## src/rtl/fsm_pkg.sv

```systemverilog
// Shared types and limits for the number-guessing game controller.
// Covers the state encoding, status codes, per-difficulty limits and round thresholds.
package fsm_pkg;

    typedef enum logic [1:0] {PLAY, WIN, LOSE} state_t;

    localparam logic [1:0] WL_PLAY = 2'd3;
    localparam logic [1:0] WL_WIN  = 2'd1;
    localparam logic [1:0] WL_LOSE = 2'd0;

    localparam logic [1:0] D1_DIGITS  = 2'd1;
    localparam logic [2:0] D1_GUESSES = 3'd3;
    localparam logic [6:0] D1_TIME    = 7'd30;
    localparam logic [1:0] D2_DIGITS  = 2'd2;
    localparam logic [2:0] D2_GUESSES = 3'd4;
    localparam logic [6:0] D2_TIME    = 7'd60;
    localparam logic [1:0] D3_DIGITS  = 2'd3;
    localparam logic [2:0] D3_GUESSES = 3'd5;
    localparam logic [6:0] D3_TIME    = 7'd90;

    localparam logic [3:0] ROUND_D2  = 4'd4;
    localparam logic [3:0] ROUND_D3  = 4'd7;
    localparam logic [3:0] ROUND_WIN = 4'd10;

    // Remaining-guess count that floors at zero instead of wrapping.
    function automatic logic [2:0] sat_sub(input logic [2:0] a, input logic [2:0] b);
        return (b >= a) ? 3'd0 : (a - b);
    endfunction

endpackage

```

## src/rtl/fsm_diff_decode.sv

```systemverilog
// Combinational round-to-difficulty decode.
// Rounds past the last level keep the hardest limits and raise win_round.
module fsm_diff_decode
    import fsm_pkg::*;
(
    input  logic [3:0] round,
    output logic [1:0] max_digit,
    output logic [2:0] max_guesses,
    output logic [6:0] max_time,
    output logic       win_round
);

    always_comb begin
        max_digit   = D1_DIGITS;
        max_guesses = D1_GUESSES;
        max_time    = D1_TIME;
        win_round   = 1'b0;
        if (round >= ROUND_WIN) begin
            max_digit   = D3_DIGITS;
            max_guesses = D3_GUESSES;
            max_time    = D3_TIME;
            win_round   = 1'b1;
        end else if (round >= ROUND_D3) begin
            max_digit   = D3_DIGITS;
            max_guesses = D3_GUESSES;
            max_time    = D3_TIME;
        end else if (round >= ROUND_D2) begin
            max_digit   = D2_DIGITS;
            max_guesses = D2_GUESSES;
            max_time    = D2_TIME;
        end
    end

endmodule

```

## src/rtl/fsm.sv

```systemverilog
// Game-control state machine: tracks PLAY/WIN/LOSE and drives registered
// digit count, remaining guesses and win/lose status.
module fsm
    import fsm_pkg::*;
(
    input  logic       clk,
    input  logic       restart,
    input  logic [2:0] incorrect_guesses,
    input  logic [3:0] round,
    input  logic [6:0] timer,
    output logic [1:0] Max_digit,
    output logic [1:0] WINorLOSE,
    output logic [2:0] guesses_left
);

    state_t     state_q, state_d;
    logic [1:0] max_digit_q, max_digit_d;
    logic [2:0] guesses_left_q, guesses_left_d;
    logic [1:0] wl_q, wl_d;

    logic [1:0] dec_digit;
    logic [2:0] dec_guesses;
    logic [6:0] dec_time_unused;
    logic       dec_win_round;
    logic       lose_cond;

    // A timer above the level limit is legal, so the time limit is not used for checking.
    fsm_diff_decode u_decode (
        .round       (round),
        .max_digit   (dec_digit),
        .max_guesses (dec_guesses),
        .max_time    (dec_time_unused),
        .win_round   (dec_win_round)
    );

    assign lose_cond = (timer == 7'd0) || (incorrect_guesses >= dec_guesses);

    always_ff @(posedge clk) begin
        if (restart) begin
            state_q        <= PLAY;
            max_digit_q    <= D1_DIGITS;
            guesses_left_q <= D1_GUESSES;
            wl_q           <= WL_PLAY;
        end else begin
            state_q        <= state_d;
            max_digit_q    <= max_digit_d;
            guesses_left_q <= guesses_left_d;
            wl_q           <= wl_d;
        end
    end

    always_comb begin
        state_d        = state_q;
        max_digit_d    = max_digit_q;
        guesses_left_d = guesses_left_q;
        wl_d           = wl_q;
        unique case (state_q)
            PLAY: begin
                max_digit_d    = dec_digit;
                guesses_left_d = sat_sub(dec_guesses, incorrect_guesses);
                // Losing takes precedence over reaching the final round.
                if (lose_cond) begin
                    state_d = LOSE;
                    wl_d    = WL_LOSE;
                end else if (dec_win_round) begin
                    state_d = WIN;
                    wl_d    = WL_WIN;
                end else begin
                    wl_d    = WL_PLAY;
                end
            end
            WIN, LOSE: begin
                state_d = state_q;
            end
            default: begin
                state_d = PLAY;
            end
        endcase
    end

    assign Max_digit    = max_digit_q;
    assign guesses_left = guesses_left_q;
    assign WINorLOSE    = wl_q;

endmodule

```

## config.mk

```make
export PLATFORM = ihp-sg13g2
export DESIGN_NAME = fsm
export DESIGN_NICKNAME = d
export VERILOG_FILES = /design/src/rtl/fsm_pkg.sv /design/src/rtl/fsm_diff_decode.sv /design/src/rtl/fsm.sv
export SDC_FILE = /design/constraint.sdc
export NUM_CORES = 1
export LEC_CHECK = 0
export ABC_AREA = 1
export BUFFER_PORTS_ARGS = -buffer_cell sg13g2_buf_2
export CAP_MARGIN = 10
export CORE_AREA = 24 24 87 90
export DETAILED_ROUTE_END_ITERATION = 16
export DIE_AREA = 0 0 111 114
export MAX_ROUTING_LAYER = Metal4
export PLACE_DENSITY_LB_ADDON = 0.1
export SETUP_SLACK_MARGIN = 0.3
export SLEW_MARGIN = 10
export SYNTH_ARGS = -nofsm -noshare
export SYNTH_HDL_FRONTEND = slang
export SYNTH_SLANG_ARGS = --single-unit
```

## constraint.sdc

```tcl
create_clock -name clk -period 0.8 [get_ports clk]
set_input_delay 0 -clock clk [delete_from_list [all_inputs] [get_ports clk]]
set_output_delay 0 -clock clk [all_outputs]
set_load 0.005 [all_outputs]
```

* Yosys cells after proc, flatten, opt, wreduce, memory -nomap -nowiden *
Index checks and enable logic that the tools add are counted.

operators by class
  $add $sub $neg = 1
  order comparisons = 4
  equality and inequality tests = 3
  mux-type cells = 13
  bitwise logic cells = 1
  reduce and logical (&&, ||, !) cells = 5

operators with widths
  cell                                                                   count
  2-bit 2-to-1 mux                                                       7
  3-bit 2-to-1 mux                                                       4
  4-bit by 3-bit >= comparator with 1-bit output, second input constant  2
  7-bit zero test                                                        1
  4-bit >= comparator, second input constant                             1
  2-bit case mux with 2 select lines                                     1
  3-bit >= comparator                                                    1
  3-bit != test, second input constant                                   1
  3-bit subtractor                                                       1
  2-bit by 1-bit == test with 1-bit output, second input constant        1
  2-bit == test, second input constant                                   1
  2-bit zero test                                                        1
  2-bit AND reduction                                                    1
  2-bit OR reduction                                                     1
  1-bit logical OR                                                       1
  1-bit 2-to-1 mux                                                       1
  1-bit inverter                                                         1

word-level totals
  register bits = 9
  bits of input ports = 16
  output and inout port bits = 7

* Longest topological paths before layout *
  depth after elaboration = 8
  depth in mapped cells = 9
  mapped depth without buffers = 9

* Cells and area by module *
From an unflattened synthesis, not the netlist that was laid out.

unflattened totals
  cells, all modules = 84
  area, all modules = 1083.2 um2

modules (own cells, without submodules)
  module           times used  cells an instance  area each (um2)
  fsm              1           64                 918.1
  fsm_diff_decode  1           20                 165.1

* Least setup slack after synthesis *
OpenSTA, ideal clock, no wires.

  path type = reg-to-reg
  start = reg state_q[0]
  end = reg guesses_left_q[1], in the netlist guesses_left[1]
  library setup time = 0.117 ns
  arrival = 0.676 ns
  path slack = 0.007 ns
  cell stages (with the launch flop) = 6
  buffers on the path = 1
  path through = dfrbpq_1 nor2_1 inv_1 buf_1 nor3_1 a21o_1

between the ends
  cells in the longest elaborated chain, start to end = 1

RTL lines
  element                 RTL line   text
  from (decl)             fsm.sv:16  state_t state_q, state_d;
  from (signal assigned)  fsm.sv:45  state_q <= state_d;
  2-bit zero test         fsm.sv:57  unique case (state_q)
  to (signal assigned)    fsm.sv:47  guesses_left_q <= guesses_left_d;
  to (decl)               fsm.sv:18  logic [2:0] guesses_left_q, guesses_left_d;

No other way between the ends.
A chain may end at the register's enable or synchronous reset.

* Worst setup path in the final report *
  start = in round[2]
  end = reg state_q[0]

between the ends
  cells in the longest elaborated chain, start to end = 8

RTL lines
  element                                                                           RTL line               text
  from (decl)                                                                       fsm.sv:9               input logic [3:0] round,
  4-bit by 3-bit >= comparator with 1-bit output                                    fsm_diff_decode.sv:27  end else if (round >= ROUND_D2) begin
  3-bit 2-to-1 mux                                                                  fsm_diff_decode.sv:27
  3-bit 2-to-1 mux                                                                  fsm_diff_decode.sv:23  end else if (round >= ROUND_D3) begin
  3-bit 2-to-1 mux                                                                  fsm_diff_decode.sv:18  if (round >= ROUND_WIN) begin
  3-bit >= comparator                                                               fsm.sv:36              assign lose_cond = (timer == 7'd0) || (incorrect_guesses >= dec_guesses);
  1-bit logical OR                                                                  fsm.sv:36
  2-bit 2-to-1 mux / 3-bit != test (equally long branches)                          --
  2-bit case mux with 2 select lines / 2-bit AND reduction (equally long branches)  --

Parallel ways exist; a longest one is shown, timed or not.

==> impl_metrics.ini <==
[worst_setup_path]
timing.setup.critical_path_class = in -> reg
worstSetupEndpointType = register
worstSetupStartpoint = round[2]
timing.reg2reg.worst_path_depth = 5
worst_r2r_endpoint = guesses_left[2]$_SDFFE_PP0P_
r2r_start = state_q[0]$_SDFFE_PP0P_
path_max_fanout = 4
critical_path.startpoint_type = input port
reg2reg_slack_ns = 0.13
arrival_ns = 0.74
timing.critical_path.required_ns = 0.84

[placement]
gp_routability_congestion = 0.669
area_post_placement_um2 = 1260
dp_hpwl_um = 1990
place.port_buffers = 22
cell_total_after_placement = 103

[synth]
yosys_register_bits = 9
synth_cell_types = 17
syn_area_um2 = 927
synthesis.area_per_instance_um2 = 14.3
synth_sequential_area_ratio = 0.476
yosysWarnings = 1
syn_inst = 65

[sta]
setup_viol = 0
slew_headroom = 0.937
whs_ns = 0.0427
finalMaxSlewViolations = 0
tightest_slew_ns = 0.159
layout_min_cycle_time_ns = 0.700
fin_skew_ns = 0.00532
finalCritPeriodShare = 0.875
final_hold_viol_count = 0
drv_fanout = 0
rsz0062_at_grt = true
fmax_ghz = 1.43
fin_tns_setup_ns = 0

[detailed_routing]
detail_route.wirelength_um = 2430
drcViolationCount = 0
wl_metal2_um = 1090
dr.first_iter.drc_count = 28
detailroute.wirelength.metal3_um = 1300
routed_via_density = 4.76
route.antenna.remaining_nets = 0
wl_per_cell_um = 20.9
dr_wl_metal4_um = 33
dr_total_vias = 552
dr.pass1.iters = 2

[global_route]
pin_count_of_the_biggest_net_entering_global_routing = 9
grt_pass1_vias = 581
grt-ovfl-total = 0
grt_antenna_before_repair = 0
groute.usage.overall = 0.0392
grt_first_pass_wirelength_um = 3700

[cells_and_area]
final_layout_size_suffix_gt1_frac = 0.397
layout.filler_cells = 259
insertedDiodeCount = 0
layout.cell_area.non_filler_um2 = 1510
flow.area_growth_from_synthesis_pct = 63.2
sequential_standard_cell_area_um2 = 448
postLayoutCoreUtil = 0.398
final_cell_mix = sg13g2_buf_2 (24), sg13g2_buf_1 (15), sg13g2_tiehi (9)
combined_area_of_the_multi_input_logic_cells_um2 = 492
instances_no_fill = 116
final_common_cell = sg13g2_buf_2
num-nets-final = 133

[floorplanning]
floorplan.initialDensity = 0.244
placement_rows = 16
fp.dieArea_um2 = 12700
num_tap_cells = 0
pin_count = 23
placeableCoreArea_um2 = 3800
chipHeight_um = 114
die_w_um = 111

[clocking]
clock_tree.htree_level_count = 1
cts_buffers = 3
clock_latency_ns = 0.16
tritoncts = done
cts.path.max_buffers = 2
cts_sinks = 9
clock_root_cell = sg13g2_buf_2
clkSlewWorstSetupHoldPaths_ns = 0.06

[min_path]
min_from = restart
hold_class = in -> reg
timing.hold.worst_path_depth = 2
whs_endpoint = guesses_left[2]$_SDFFE_PP0P_

[power_and_ir_drop]
power.density_nw_per_um2 = 733
vdd_ir_drop_max_v = 0.00450
leakage_power_summed_over_all_cells_nw = 150

[outcome]
outcome = finished clean

[flow_run]
max-cap-violations = 0
==> cell type report <==
cell class / count / share of cell area
multi-input cells: 48 / 0.325
flip-flops and latches: 9 / 0.296
repair buffers: 40 / 0.289
tie cells: 9 / 0.0432
inverters: 6 / 0.0252
clock buffers: 3 / 0.0180
clock inverters: 1 / 0.00360
==> through the flow <==
step                      setup WS [ns]  total power (W)
after floorplan                   0.109         0.000775
after global placement          -0.0118         0.000859
after detailed placement        -0.0580         0.000862
after CTS                         0.103          0.00112
after global routing             0.0383          0.00117
final                            0.0999          0.00111
==> worst max path at each step <==
stage	to	slack, ns	cells after the start
3_5_place_dp	state_q[1]$_SDFFE_PP0P_	-0.06	8
5_1_grt	state_q[0]$_SDFFE_PP0P_	0.04	7
2_1_floorplan	guesses_left[1]$_SDFFE_PP1P_	0.11	5
6_report	state_q[0]$_SDFFE_PP0P_	0.1	7
4_1_cts	state_q[0]$_SDFFE_PP0P_	0.10	7
3_3_place_gp	guesses_left[2]$_SDFFE_PP0P_	-0.01	7
==> power by group <==
| part | switching, W | internal (W) | total (W) |
|---|---|---|---|
| logic | 0.000115 | 0.000145 | 0.000261 |
| registers | 0.0000161 | 0.000652 | 0.000668 |
| clock network | 0.000102 | 0.0000784 | 0.000180 |
==> Yosys cell counts <==
cell type	number	area share
sg13g2_a21o_1	3	0.041
sg13g2_a21oi_1	9	0.088
sg13g2_and2_1	1	0.0098
sg13g2_buf_1	1	0.0078
sg13g2_dfrbpq_1	9	0.48
sg13g2_inv_1	6	0.035
sg13g2_nand2_1	10	0.078
sg13g2_nand2b_1	3	0.029
sg13g2_nand3_1	4	0.039
sg13g2_nand3b_1	1	0.014
sg13g2_nor2_1	4	0.031
sg13g2_nor2_2	1	0.012
sg13g2_nor3_1	3	0.029
sg13g2_nor4_1	1	0.012
sg13g2_o21ai_1	6	0.059
sg13g2_tiehi	1	0.0078
sg13g2_xnor2_1	2	0.031
==> cells by family after synthesis <==
kind of cell,share of synthesized area
simple gates,0.254
compound gates,0.188
flops,0.476
buf+inv,0.0431
xor+xnor,0.0313
other cells,0.00783
==> flip-flops by register name, summed over array words and instances (netlist names) <==
register / flops
WINorLOSE: 2
state_q: 2
Max_digit: 2
guesses_left: 3
==> layer usage <==
layer   vias to the layer above  part of all wire  global-route usage
Metal5                        -                 0                   -
Metal4                        0             0.014                   0
Metal1                      318                 -                   -
Metal2                      229              0.45              0.0598
Metal3                        5              0.54              0.0529
==> repair_timing <==
item	CTS	global route
pin swaps	9	6
cloned	0	0
hold buffers	0	0
endpoints found under the setup margin	9	11
gates resized for setup	17	7
setup buffers	9	0
==> critical path, stage by stage <==
cell             delay (ns)
sg13g2_buf_16          0.06
sg13g2_nor2_2          0.09
sg13g2_xnor2_1         0.14
sg13g2_nand3_1         0.18
sg13g2_nand2_2         0.09
sg13g2_nand3b_1        0.10
sg13g2_a21oi_1         0.08
No activity file was read; power rests on OpenSTA's default activity.
